==> src/rtl/clk_gate_ctrl.sv <==
// Per-channel ICG enable sequencer with round-robin wake arbitration (one wake per cycle).
// Outputs registered: gate_en one edge after grant, ack WAKE_CYCLES later; no backpressure, req is a level.
module clk_gate_ctrl #(
    parameter int NUM_CH      = 4,
    parameter int WAKE_CYCLES = 2,
    parameter int IDLE_CYCLES = 8
) (
    input  logic              clk,
    input  logic              reset_n,
    input  logic [NUM_CH-1:0] req,
    input  logic              force_on,
    output logic [NUM_CH-1:0] gate_en,
    output logic [NUM_CH-1:0] ack,
    output logic              busy
);

    typedef enum logic [1:0] {OFF, WAKE, ON, HOLD} state_t;

    localparam int         PW        = (NUM_CH > 1) ? $clog2(NUM_CH) : 1;
    localparam logic [3:0] WAKE_LOAD = 4'(WAKE_CYCLES - 1);
    localparam logic [3:0] IDLE_LOAD = 4'(IDLE_CYCLES - 1);

    state_t            state     [NUM_CH];
    state_t            state_nxt [NUM_CH];
    logic [3:0]        cnt       [NUM_CH];
    logic [3:0]        cnt_nxt   [NUM_CH];
    logic [PW-1:0]     rr_ptr;
    logic [PW-1:0]     rr_ptr_nxt;
    logic [PW-1:0]     winner;
    logic              grant_vld;
    logic [NUM_CH-1:0] grant;
    logic [NUM_CH-1:0] gate_en_nxt;
    logic [NUM_CH-1:0] ack_nxt;
    logic              busy_nxt;

    // Round-robin search over OFF channels with a pending request, starting at rr_ptr.
    always_comb begin
        logic [PW:0]   sum;
        logic [PW-1:0] idx;
        grant_vld  = 1'b0;
        winner     = '0;
        grant      = '0;
        sum        = '0;
        idx        = '0;
        for (int k = 0; k < NUM_CH; k++) begin
            sum = {1'b0, rr_ptr} + (PW+1)'(k);
            if (sum >= (PW+1)'(NUM_CH))
                sum = sum - (PW+1)'(NUM_CH);
            idx = sum[PW-1:0];
            if (!grant_vld && state[idx] == OFF && req[idx]) begin
                grant_vld   = 1'b1;
                winner      = idx;
                grant[idx]  = 1'b1;
            end
        end
        rr_ptr_nxt = rr_ptr;
        if (grant_vld)
            rr_ptr_nxt = (winner == PW'(NUM_CH - 1)) ? '0 : winner + 1'b1;
    end

    always_comb begin
        busy_nxt = 1'b0;
        for (int i = 0; i < NUM_CH; i++) begin
            state_nxt[i] = state[i];
            cnt_nxt[i]   = cnt[i];
            case (state[i])
                OFF: begin
                    if (grant[i]) begin
                        state_nxt[i] = WAKE;
                        cnt_nxt[i]   = WAKE_LOAD;
                    end
                end
                WAKE: begin
                    if (cnt[i] == 4'd0)
                        state_nxt[i] = ON;
                    else
                        cnt_nxt[i] = cnt[i] - 4'd1;
                end
                ON: begin
                    if (!req[i]) begin
                        state_nxt[i] = HOLD;
                        cnt_nxt[i]   = IDLE_LOAD;
                    end
                end
                HOLD: begin
                    if (req[i])
                        state_nxt[i] = ON;
                    else if (cnt[i] == 4'd0)
                        state_nxt[i] = OFF;
                    else
                        cnt_nxt[i] = cnt[i] - 4'd1;
                end
                default: begin
                    state_nxt[i] = OFF;
                    cnt_nxt[i]   = 4'd0;
                end
            endcase
            // Outputs are registered from next state so they line up with the state register.
            gate_en_nxt[i] = force_on || (state_nxt[i] != OFF);
            ack_nxt[i]     = (state_nxt[i] == ON) || (state_nxt[i] == HOLD);
            busy_nxt       = busy_nxt || (state_nxt[i] != OFF);
        end
    end

    always_ff @(posedge clk) begin
        if (!reset_n) begin
            for (int i = 0; i < NUM_CH; i++) begin
                state[i] <= OFF;
                cnt[i]   <= 4'd0;
            end
            rr_ptr  <= '0;
            gate_en <= '0;
            ack     <= '0;
            busy    <= 1'b0;
        end else begin
            for (int i = 0; i < NUM_CH; i++) begin
                state[i] <= state_nxt[i];
                cnt[i]   <= cnt_nxt[i];
            end
            rr_ptr  <= rr_ptr_nxt;
            gate_en <= gate_en_nxt;
            ack     <= ack_nxt;
            busy    <= busy_nxt;
        end
    end

endmodule

==> config.mk <==
export PLATFORM = asap7
export DESIGN_NAME = clk_gate_ctrl
export DESIGN_NICKNAME = d
export VERILOG_FILES = /design/src/rtl/clk_gate_ctrl.sv
export SDC_FILE = /design/constraint.sdc
export NUM_CORES = 1
export LEC_CHECK = 0
export BUFFER_PORTS_ARGS = -buffer_cell BUFx4_ASAP7_75t_R
export CAP_MARGIN = 15
export CORE_MARGIN = 1
export CORE_UTILIZATION = 35
export CORNER = BC
export DETAILED_ROUTE_END_ITERATION = 8
export HOLD_SLACK_MARGIN = 8.0
export PLACE_DENSITY_LB_ADDON = 0.15
export SKIP_LAST_GASP = 1
export SYNTH_ARGS = -nofsm -noshare
export SYNTH_HDL_FRONTEND = slang
export SYNTH_SLANG_ARGS = --single-unit
==> constraint.sdc <==
# times in ps, capacitances in fF
create_clock -name clk -period 260 [get_ports clk]
set_input_delay 52 -clock clk [delete_from_list [all_inputs] [get_ports clk]]
set_output_delay 52 -clock clk [all_outputs]
set_load 3 [all_outputs]
**Word-level counts from Yosys, hierarchy flattened**

Memory sizes are Yosys's and may differ from the RTL's.
Index checks and enable logic that the tools add are counted.

- Output and inout bits: 9
- RAM bits: 24
- Logic and storage cells: 190
- Register bits: 11
- Memories kept: 2
- Input port bits: 7

Memory list:

| name | depth | width | read ports | clocked after Yosys merged registers in | wr ports | RTL line | text |
|---|---|---|---|---|---|---|---|
| cnt | 4 | 4 | 4 | 0 | 4 | 25 | `logic [3:0] cnt [NUM_CH];` |
| state | 4 | 2 | 8 | 0 | 4 | 23 | `state_t state [NUM_CH];` |

- Magnitude comparators: 12
- Mux-type cells: 87
- Eq/ne operators: 21
- Bitwise gates (word level): 11
- Reduce and logical (&&, ||, !) cells: 41
- $add $sub $neg: 12

Operator list:

| operator | count |
|---|---|
| $mux W4 | 24 |
| $mux W2 | 33 |
| $pmux W4 S4 | 4 |
| $eq A2 B2 Y1 const B | 17 |
| $pmux W2 S4 | 4 |
| $logic_not A2 Y1 | 8 |
| $logic_not A4 Y1 | 4 |
| $sub A4 B1 Y4 const B | 4 |
| $mux W1 | 14 |
| $lt A2 B3 Y1 const B | 4 |
| $or A4 B4 Y4 | 3 |
| $logic_and A1 B1 Y1 | 11 |
| $logic_or A1 B1 Y1 | 11 |
| $ge A3 B3 Y1 const B | 3 |
| $bmux W1 S2 | 4 |
| $demux W1 S2 | 4 |
| $eq A2 B1 Y1 const B | 4 |
| $ge A2 B1 Y1 const B | 4 |
| $or A1 B1 Y1 | 8 |
| $reduce_bool A2 Y1 | 4 |
| $sub A2 B1 Y2 const B | 4 |
| $add A2 B2 Y3 const B | 2 |
| $add A2 B1 Y3 const B | 1 |
| $ge A2 B3 Y1 const B | 1 |
| 2 further kinds | 4 |

**Logic depth before layout (Yosys ltp)**

Gate-level depths: netlist of run 1.

- Depth after elaboration: 24
- Gate-level depth with buffers: 11
- Mapped depth without buffers: 8

**Worst setup path before layout of run 1**

OpenSTA, ideal clock, no wires.

- Kind: input to register
- Start point: input port req[3]
- End point: memory cnt[3][1]
- Data required time: 244.9 ps
- Path slack: -5.9 ps
- Cell stages on the path: 10
- Data arrival time: 250.7 ps
- Setup time: 15.1 ps
- Cell sequence: BUFx3 > AND4x2 > AOI21x1 > AO21x1 > BUFx6f > AND5x1 > AO221x1 > AND2x4 > AND4x1 > OA31x2

RTL lines:

| element | RTL line | text |
|---|---|---|
| start, declared | 10 | `input logic [NUM_CH-1:0] req,` |
| end, declared | 25 |  |

**Worst setup path after layout of run 1**

- Start point: register rr_ptr[0]
- End point: register busy

- Word-level cells in the longest chain between the ends: 24
- Elaborated cells between the ends (all ways): 83
- Those cells by class: add/sub (7); order compare (12); mux (35); bitwise (3); reduce/logical (25); memory (1)

Ends and longest elaborated chain:

| element | RTL line | text |
|---|---|---|
| start, declared | 27 | `logic [PW-1:0] rr_ptr;` |
| start signal, assigned | 120 | `rr_ptr <= rr_ptr_nxt;` |
| branches (longest 17 deep; another with $add A2 B1 Y3) | -- |  |
| $mux W4 * | 50 | `if (!grant_vld && state[idx] == OFF && req[idx]) begin` |
| $mux W2 | 68 | `if (grant[i]) begin` |
| $pmux W2 S4 | 66 | `case (state[i])` |
| $reduce_bool A2 Y1 | 101 | `busy_nxt = busy_nxt \|\| (state_nxt[i] != OFF);` |
| $logic_or A1 B1 Y1 (2 in a row) | 101 |  |
| $logic_or A1 B1 Y1 * | 101 |  |
| end signal, assigned | 123 | `busy <= busy_nxt;` |
| end, declared | 14 | `output logic busy` |

Mark *: on every way between the ends. The select of a mux whose other input is x is not followed.
A chain may end at the register's enable or synchronous reset.

==> results_dict.tcl, run 1 <==
set metrics [dict create \
    start_kind "flop" \
    portBuffers 15 \
    drv_cap 0 \
    p_leak_nw 26.91 \
    clk_latency_ps 40 \
    vias 2577 \
    violations "setup timing" \
    synthesis.instances 269 \
    cts_tree "done" \
    yosys_warnings 1 \
    relSlewSlack 0.8448 \
    finalSetupViolCount 8 \
    cp_max_fo 6 \
    fmax_mhz 3722 \
    initialDrtViolationCount 23 \
    fin_cells 399 \
    grt_pass1_vias 2284 \
    die_y_um 11.67 \
    peakVddDrop_uv 7163 \
    slowest_delay_ps 55 \
    layout_common_cells "47 x BUFx3, 38 x INVx1, 32 x DFFHQNx1, 22 x AND2x2, 18 x AND3x1" \
    post-place-ws_ps -13.27 \
    clk_pin_slew_worst_paths_ps 28 \
    final_util 0.4547 \
    path_cells "BUFx6f > AND2x2 > AOI211x1 > OR4x1 > BUFx3 > AO31x2 > AO221x2 > AND2x4 > OR4x1 > OA21x2" \
    post_drt_wl_per_cell_um 1.712 \
    grt_pass1_wl_mm 1.087 \
    slew_violations 0 \
    initial_core_util 0.3600 \
    outcome "complete, but fails checks" \
    clockBufferDepth 2 \
    p_total_mw 1.775 \
    nFillCells 454 \
    chipWidth_um 11.67 \
    routed_wirelength_um 683 \
    synth_area_um2 32.70 \
    fin_skew_ps 3.903 \
    syn_to_final_growth_pct 26.30 \
    layout-drive-gt1-share 0.4498 \
    root_buffer "BUFx2" \
    dpl.hpwl_um 510.2 \
    critPathTopFamily "simple AND/OR/NAND/NOR gates" \
    yosysSeqAreaShare 0.2942 \
    cts_max_level 2 \
    synth_nets 276 \
    dieArea_um2 136.1 \
    fin_ws_ps -8.691 \
    rsz0062_at_grt "true" \
    worstPathArrival_ps 310 \
    post-route-period-util 1.033 \
    yosysUniqueCellTypes 38 \
    ant_nets 0 \
    powerDensity_mw_per_mm2 42970 \
    num_antenna_cells 0 \
    synth_seq_cells 33 \
    hp-class "in2reg" \
    hold_viol 0 \
    grt_overflow 0 \
    row_count 35 \
    path_buf_inv 2 \
    dp_cells 374 \
    slowest_stage "DFFHQNx2" \
    gp_congestion 0.5821 \
    nets 335 \
    cts_made_buffers 5 \
    hold_buffers 0 \
    hold_ws_ps 33.19 \
    cts.sinks 33 \
    worst_slew_pin_slew_ps 49.68 \
    path_common_cell "OR4x1" \
    crit_type "reg2reg" \
    route.detailed.drc 0 \
    critPathRequiredTime_ps 301 \
    track_usage 0.06201 \
    via_per_inst 6.459 \
    end_kind "flop" \
    avgSynthCellArea_um2 0.1216 \
    min_period_ps 268.7 \
    grt_max_degree 31 \
    core-area_um2 90.83 \
    dr.pass1.iters 3 \
    ioPinCount 16 \
    final_common_cell "BUFx3" \
]
[layout make-up]
type,count,area (um^2),share of cell area
timing repair buffer,69,6.634,0.1606
inverter,39,1.808,0.04377
multi-input combinational,180,20.19,0.4889
sequential,33,9.637,0.2333
clock buffer,7,0.9185,0.02224
clock inverter,1,0.07290,0.001765
tap,70,2.041,0.04942
[flip-flops by register name, indices dropped and copies added (netlist names), named ones only]
signal   count
busy         1
state        4
ack          4
gate_en      4
cnt         16
rr_ptr       2
[report_power, final]
| part | switching, mW | leakage (nW) | internal (mW) |
|---|---|---|---|
| Clock | 0.0738 | 0.810 | 0.0882 |
| Sequential | 0.0624 | 5.36 | 0.310 |
| Combinational | 0.567 | 20.7 | 0.673 |
| Total | 0.704 | 26.9 | 1.07 |
[routing by layer]
metal	GRT usage	wire [um]
M6	0	0
M2	0.1534	307
M3	0.1177	321
M7	0	0
M4	0.01508	41
M5	0.01530	13
[through the flow]
step	instance area [um^2]	TNS [ps]
CTS	40.23	-22.86
finish	41.31	-33.66
global placement	38.20	-107.6
floorplan	32.91	0
global route	41.31	-101.9
detailed placement	38.20	-119.8
[what timing repair did]
action	CTS	global route
setup buffers	6	9
hold endpoints to repair	0	0
pin swaps	5	9
endpoints found under the setup margin	12	13
cloned	2	0
gates resized for setup	8	4
[Yosys cell counts (all sizes together)]
cell,instances,area (um^2)
AND2,23,2.070
AND3,20,1.779
AND4,9,0.9331
AND5,3,0.3499
AO21,17,1.502
AO211,4,0.9331
AO221,2,0.2916
AO31,1,0.2333
AO32,3,0.3499
AOI21,13,1.516
AOI211,7,1.225
AOI22,1,0.1458
BUF,18,1.750
DFFHQN,33,9.623
INV,39,1.808
NAND2,11,0.9623
NAND3,2,0.3208
NOR2,5,0.4374
NOR3,1,0.1604
OA21,14,1.429
OA211,6,0.6998
OA221,1,0.2333
OA31,2,0.4374
OAI21,6,0.6998
OR2,3,0.2624
OR3,14,1.225
OR4,6,0.6124
OR5,2,0.2333
XNOR2,2,0.3208
XOR2,1,0.1604
[final timing paths]
check	start	slack, ps	depth (start not counted)	endpoint
worst max-delay path	rr_ptr[0]	-9	10	busy
worst min-delay path	force_on	33	2	gate_en[2]
worst max register to register	rr_ptr[0]	-9	10	busy
worst min register to register	cnt[0][3]	37	1	cnt[0][3]
[logic make-up (layout without fill, tap and decap cells)]
logic type             count (synthesis)  count (layout)  synth area share
flip-flops                            33              33            0.2942
buffers and inverters                 57             116            0.1088
AO/OA/AOI/OAI                         77              77            0.2965
AND/OR/NAND/NOR                       99             100            0.2858
XOR/XNOR                               3               3           0.01471
Power figures use the tool's default switching activity.
==> run 2, diff against run 1 <==
--- a/config.mk
+++ b/config.mk
@@ -7,12 +7,14 @@
 export LEC_CHECK = 0
 export BUFFER_PORTS_ARGS = -buffer_cell BUFx4_ASAP7_75t_R
 export CAP_MARGIN = 15
+export CORE_ASPECT_RATIO = 1.2
 export CORE_MARGIN = 1
 export CORE_UTILIZATION = 35
 export CORNER = BC
 export DETAILED_ROUTE_END_ITERATION = 8
 export HOLD_SLACK_MARGIN = 8.0
 export PLACE_DENSITY_LB_ADDON = 0.15
+export SETUP_SLACK_MARGIN = 2.0
 export SKIP_LAST_GASP = 1
 export SYNTH_ARGS = -nofsm -noshare
 export SYNTH_HDL_FRONTEND = slang
==> run 2 against run 1 <==
  * Highest routed layer unchanged
  * Largest cell class unchanged
  * Count of clock-buffer cells in the layout up 1
  * Via count fell by 2.7%
  * Die area increased by 0.12%
  * Wire length fell by 4.4%
  * Critical path depth unchanged
  * Sequential share of layout area is 0.69 points higher
  * Largest power group unchanged
  * Register-to-register slack improved by 7 ps
  * Combinational power fell by 8%
  * Critical path type unchanged
  * Clock skew decreased by 0.56 ps
  * Non-clock buffer count decreased by 15
  * The run still ends with setup timing unresolved
  * Global-route usage decreased by 0.093 points
==> results_dict.tcl, run 2 (synthesis results as in run 1) <==
set metrics [dict create \
    outcome "complete, but fails checks" \
    violations "setup timing" \
    grt_pass1_wl_mm 1.080 \
    fin_skew_ps 3.341 \
    hold_viol 0 \
    fin_cells 390 \
    die_y_um 12.59 \
    cts.sinks 33 \
    final_common_cell "INVx1" \
    multi_input_area_um2 20.21 \
    layout_common_cells "38 x INVx1, 32 x DFFHQNx1, 32 x BUFx3, 21 x AND2x2, 18 x AND3x1" \
    hp-class "in2reg" \
    hold_ws_ps 33.18 \
    peakVddDrop_uv 7225 \
    syn_to_final_growth_pct 22.69 \
    critPathTopFamily "simple AND/OR/NAND/NOR gates" \
    initial_core_util 0.3644 \
    finalSetupViolCount 1 \
    dp_cells 378 \
    gp_congestion 0.6001 \
    cts_tree "done" \
    dieArea_um2 136.3 \
    chipWidth_um 10.82 \
    ant_nets 0 \
    grt_overflow 0 \
    slew_violations 0 \
    min_period_ps 261.4 \
    critPathRequiredTime_ps 292 \
    root_buffer "BUFx2" \
    worstPathArrival_ps 293 \
    route.detailed.drc 0 \
    design_area_um2 40.12 \
    clk_pin_slew_worst_paths_ps 24 \
    initialDrtViolationCount 36 \
    path_buf_inv 2 \
    rsz0062_at_grt "true" \
    relSlewSlack 0.8410 \
    cts_made_buffers 5 \
    post_drt_wl_per_cell_um 1.674 \
    ioPinCount 16 \
    dpl.hpwl_um 497.9 \
    clk_latency_ps 39 \
    regMostFlops "cnt" \
    worstReg2RegStart "rr_ptr[0]" \
    hold_end "gate_en[2]" \
    powerDensity_mw_per_mm2 41390 \
    core-area_um2 89.75 \
    r2r_slack_ps -1 \
    crit_type "reg2reg" \
    p_leak_nw 25.81 \
    nFillCells 480 \
    fin_ws_ps -1.385 \
    slowest_stage "DFFHQNx2" \
    p_total_mw 1.661 \
    slowest_delay_ps 54 \
    path_cells "BUFx6f > AND4x1 > BUFx3 > AOI21x1 > AOI21x1 > AND5x2 > AO221x2 > AND2x4 > AND4x1 > OA31x2" \
    cp_max_fo 5 \
    clockBufferDepth 2 \
    dr.pass1.iters 3 \
    seq_area_um2 9.637 \
    hold_start "force_on" \
    dpl-instance-area_um2 38.51 \
    num_antenna_cells 0 \
    cts_max_level 2 \
    reg2reg_depth 10 \
    grt_pass1_vias 2291 \
    vias 2508 \
    final_util 0.4470 \
    start_kind "flop" \
    worst_slew_pin_slew_ps 50.88 \
    largest_reg_flops 16 \
    whs_path_depth 2 \
    row_count 38 \
    end_kind "flop" \
    drv_cap 0 \
    via_per_inst 6.431 \
    nets 320 \
    post-route-period-util 1.005 \
    layout-drive-gt1-share 0.4236 \
    grt_max_degree 31 \
    track_usage 0.06107 \
    routed_wirelength_um 653 \
    timing.rr.end "cnt[3][1]" \
    portBuffers 15 \
    fmax_mhz 3826 \
]
run 2: cell type report:
cell class,count,area share
inverter,39,0.04506
multi-input combinational,180,0.5036
tap,76,0.05523
sequential,33,0.2402
timing repair buffer,54,0.1334
clock buffer,8,0.02253
run 2: metal layers:
metal,vias up,global-route usage,routed length [um],share of wire
M1,1030,-,-,-
M2,1371,0.1466,281,0.43
M3,93,0.1179,326,0.50
M4,14,0.01589,31,0.047
M5,0,0.01784,14,0.021
M6,0,0,0,0
M7,-,0,0,0
run 2: power breakdown:
group	leakage [nW]	internal (mW)	switching [mW]	total, mW
Combinational	19.7	0.597	0.544	1.14
Clock	0.718	0.0824	0.0675	0.150
Sequential	5.36	0.310	0.0596	0.369
Total	25.8	0.989	0.671	1.66
run 2: repair_timing:
action / 4_1_cts / 5_1_grt
cloned: 1 / 0
setup endpoints to repair: 7 / 15
hold buffers: 0 / 0
resized for setup: 4 / 6
pin swaps: 5 / 6
setup buffers: 2 / 1
run 2: worst max-delay path by stage:
stage                   start         end  slack (ps)  cells past startpoint
floorplan              req[3]  gate_en[2]           3                     11
global placement       req[0]        busy         -10                     10
detailed placement     req[0]        busy         -11                     10
CTS                 rr_ptr[0]        busy           2                     10
global route        rr_ptr[0]        busy          -6                      9
finish              rr_ptr[0]   cnt[3][1]          -1                     10
run 2: stage by stage:
step / setup slack (ps) / TNS [ps]
floorplan: 2.564 / 0
global placement: -10.46 / -82.14
detailed placement: -10.89 / -81.15
CTS: 2.050 / 0
global route: -5.726 / -18.32
finish: -1.385 / -1.385
run 2: worst register-to-register path, delay by kind of cell (launching register included):
family,cells,stage delay (ps)
buffers and inverters,2,34
flip-flops,1,54
AO/OA/AOI/OAI,4,67
AND/OR/NAND/NOR,4,101
==> run 3, diff against run 2 <==
--- a/config.mk
+++ b/config.mk
@@ -13,7 +13,7 @@
 export CORNER = BC
 export DETAILED_ROUTE_END_ITERATION = 8
 export HOLD_SLACK_MARGIN = 8.0
-export PLACE_DENSITY_LB_ADDON = 0.15
+export PLACE_DENSITY_LB_ADDON = 0.3
 export SETUP_SLACK_MARGIN = 2.0
 export SKIP_LAST_GASP = 1
 export SYNTH_ARGS = -nofsm -noshare
==> constraint.sdc (replaced) <==
# times in ps, capacitances in fF
create_clock -name clk -period 260 [get_ports clk]
set_input_delay 13 -clock clk [delete_from_list [all_inputs] [get_ports clk]]
set_output_delay 13 -clock clk [all_outputs]
set_load 3 [all_outputs]
==> run 3 against run 2 <==
  * The flow now finishes without violations
  * Clock skew shrank 0.36 ps
  * Die area is the same
  * Hold slack lost 15 ps
  * Register-to-register slack gained 3 ps
  * Cell count shrank 2.1%
  * Highest routed layer unchanged
  * Fmax grew 0.97%
  * First-iteration DRC count grew 11%
==> results_dict.tcl, run 3 (synthesis results as in run 1) <==
set metrics [dict create \
    start_kind "flop" \
    outcome "finished, final reports clean" \
    cp_max_fo 16 \
    grt_max_degree 31 \
    final_common_cell "INVx1" \
    regMostFlops "cnt" \
    initialDrtViolationCount 40 \
    gp_congestion 0.5579 \
    dr.pass1.iters 2 \
    hold_start "force_on" \
    rsz0062_at_grt "true" \
    path_buf_inv 2 \
    grt_pass1_vias 2273 \
    cts.sinks 33 \
    row_count 38 \
    critPathTopFamily "simple AND/OR/NAND/NOR gates" \
    worst_slew_pin_slew_ps 50.15 \
    core-area_um2 89.75 \
    hp-class "in2reg" \
    peakVddDrop_uv 6405 \
    root_buffer "BUFx2" \
    post_drt_wl_per_cell_um 1.597 \
    num_antenna_cells 0 \
    whs_path_depth 4 \
    dpl.hpwl_um 470.6 \
    die_y_um 12.59 \
    grt_overflow 0 \
    fin_cells 382 \
    relSlewSlack 0.8433 \
    timing.rr.end "busy" \
    largest_reg_flops 16 \
    p_leak_nw 23.89 \
    powerDensity_mw_per_mm2 40370 \
    layout_common_cells "38 x INVx1, 33 x DFFHQNx1, 26 x BUFx3, 21 x AND2x2, 18 x AND3x1" \
    worstReg2RegStart "rr_ptr[0]" \
    fin_skew_ps 2.977 \
    clk_latency_ps 38 \
    cts_made_buffers 5 \
    track_usage 0.05723 \
    path_cells "BUFx6f > AND4x1 > AOI211x1 > AO21x2 > BUFx3 > NOR3x1 > OR5x1 > AND3x2 > OR2x2 > OA21x2" \
    finalSetupViolCount 0 \
    via_per_inst 6.414 \
    ioPinCount 16 \
    hold_viol 0 \
    ant_nets 0 \
    slowest_delay_ps 41 \
    critPathRequiredTime_ps 291 \
    drv_cap 0 \
    end_kind "flop" \
    clockBufferDepth 2 \
    cts_max_level 2 \
    crit_type "reg2reg" \
    r2r_slack_ps 1 \
    post-route-period-util 0.9957 \
    fmax_mhz 3863 \
    initial_core_util 0.3644 \
    chipWidth_um 10.82 \
    hold_ws_ps 18.15 \
    slew_violations 0 \
    grt_pass1_wl_mm 1.007 \
    hold_end "gate_en[2]" \
    route.detailed.drc 0 \
    cts_tree "done" \
    slowest_stage "DFFHQNx1" \
    syn_to_final_growth_pct 17.70 \
    clk_pin_slew_worst_paths_ps 24 \
    portBuffers 15 \
    layout-drive-gt1-share 0.3922 \
    routed_wirelength_um 610 \
    reg2reg_depth 10 \
    vias 2450 \
    fin_tns_setup_ps 0 \
    min_period_ps 258.9 \
    dieArea_um2 136.3 \
    nets 312 \
    dp_cells 369 \
    worstPathArrival_ps 290 \
]
run 3: cell count changes in the layout (fill, tap and decap cells not counted), sizes merged:
cell and delta:
BUF -8, AND2 -1, INV +1
run 3: where the power goes:
group / total (mW) / leakage (nW) / internal [mW] / switching (mW)
Clock: 0.110 / 0.397 / 0.0421 / 0.0684
Combinational: 1.08 / 18.2 / 0.547 / 0.531
Sequential: 0.366 / 5.32 / 0.309 / 0.0569
Total: 1.55 / 23.9 / 0.898 / 0.656
run 3: final cells by class:
type / count / area (um^2)
Multi-Input combinational cell: 179 / 19.90
Clock inverter: 1 / 0.07290
Fill cell: 461 / 51.26
Clock buffer: 7 / 0.5540
Inverter: 39 / 1.808
Timing Repair Buffer: 47 / 4.316
Sequential cell: 33 / 9.623
Tap cell: 76 / 2.216
run 3: how the worst max path moves through the flow:
stage / start / end / cells after the start
floorplan: rr_ptr[0] / cnt[3][1] / 10
global placement: rr_ptr[0] / busy / 10
detailed placement: rr_ptr[0] / busy / 10
CTS: rr_ptr[0] / cnt[3][2] / 11
global route: rr_ptr[0] / cnt[3][2] / 11
finish: rr_ptr[0] / busy / 10
run 3: per-layer routing:
metal	global-route usage	wire, um
M5	0.02171	18
M4	0.01375	31
M6	0	0
M7	0	0
M2	0.1316	254
M3	0.1121	305
run 3: repair_timing:
action,in CTS,in global routing
endpoints found under the hold margin,6,0
setup buffers,0,0
hold buffers,5,0
gates resized for setup,1,0
endpoints found under the setup margin,4,6
run 3: worst reg2reg max path, stage by stage, from the launching register on:
cell,delay (ps)
DFFHQNx1,41
BUFx6f,21
AND4x1,35
AOI211x1,14
AO21x2,29
BUFx3,18
NOR3x1,9
OR5x1,17
AND3x2,32
OR2x2,22
OA21x2,16
run 3: metrics by stage:
stage          area, um^2    util  worst slack (ps)  power (mW)
4_1_cts             38.49  0.4289             3.221       1.560
3_5_place_dp        37.49  0.4176            -4.954       1.447
2_1_floorplan       33.07       -             2.960       1.268
5_1_grt             38.49  0.4289            -3.308       1.611
3_3_place_gp        37.49  0.4176            -2.010       1.443
6_report            38.49  0.4289             1.129       1.554
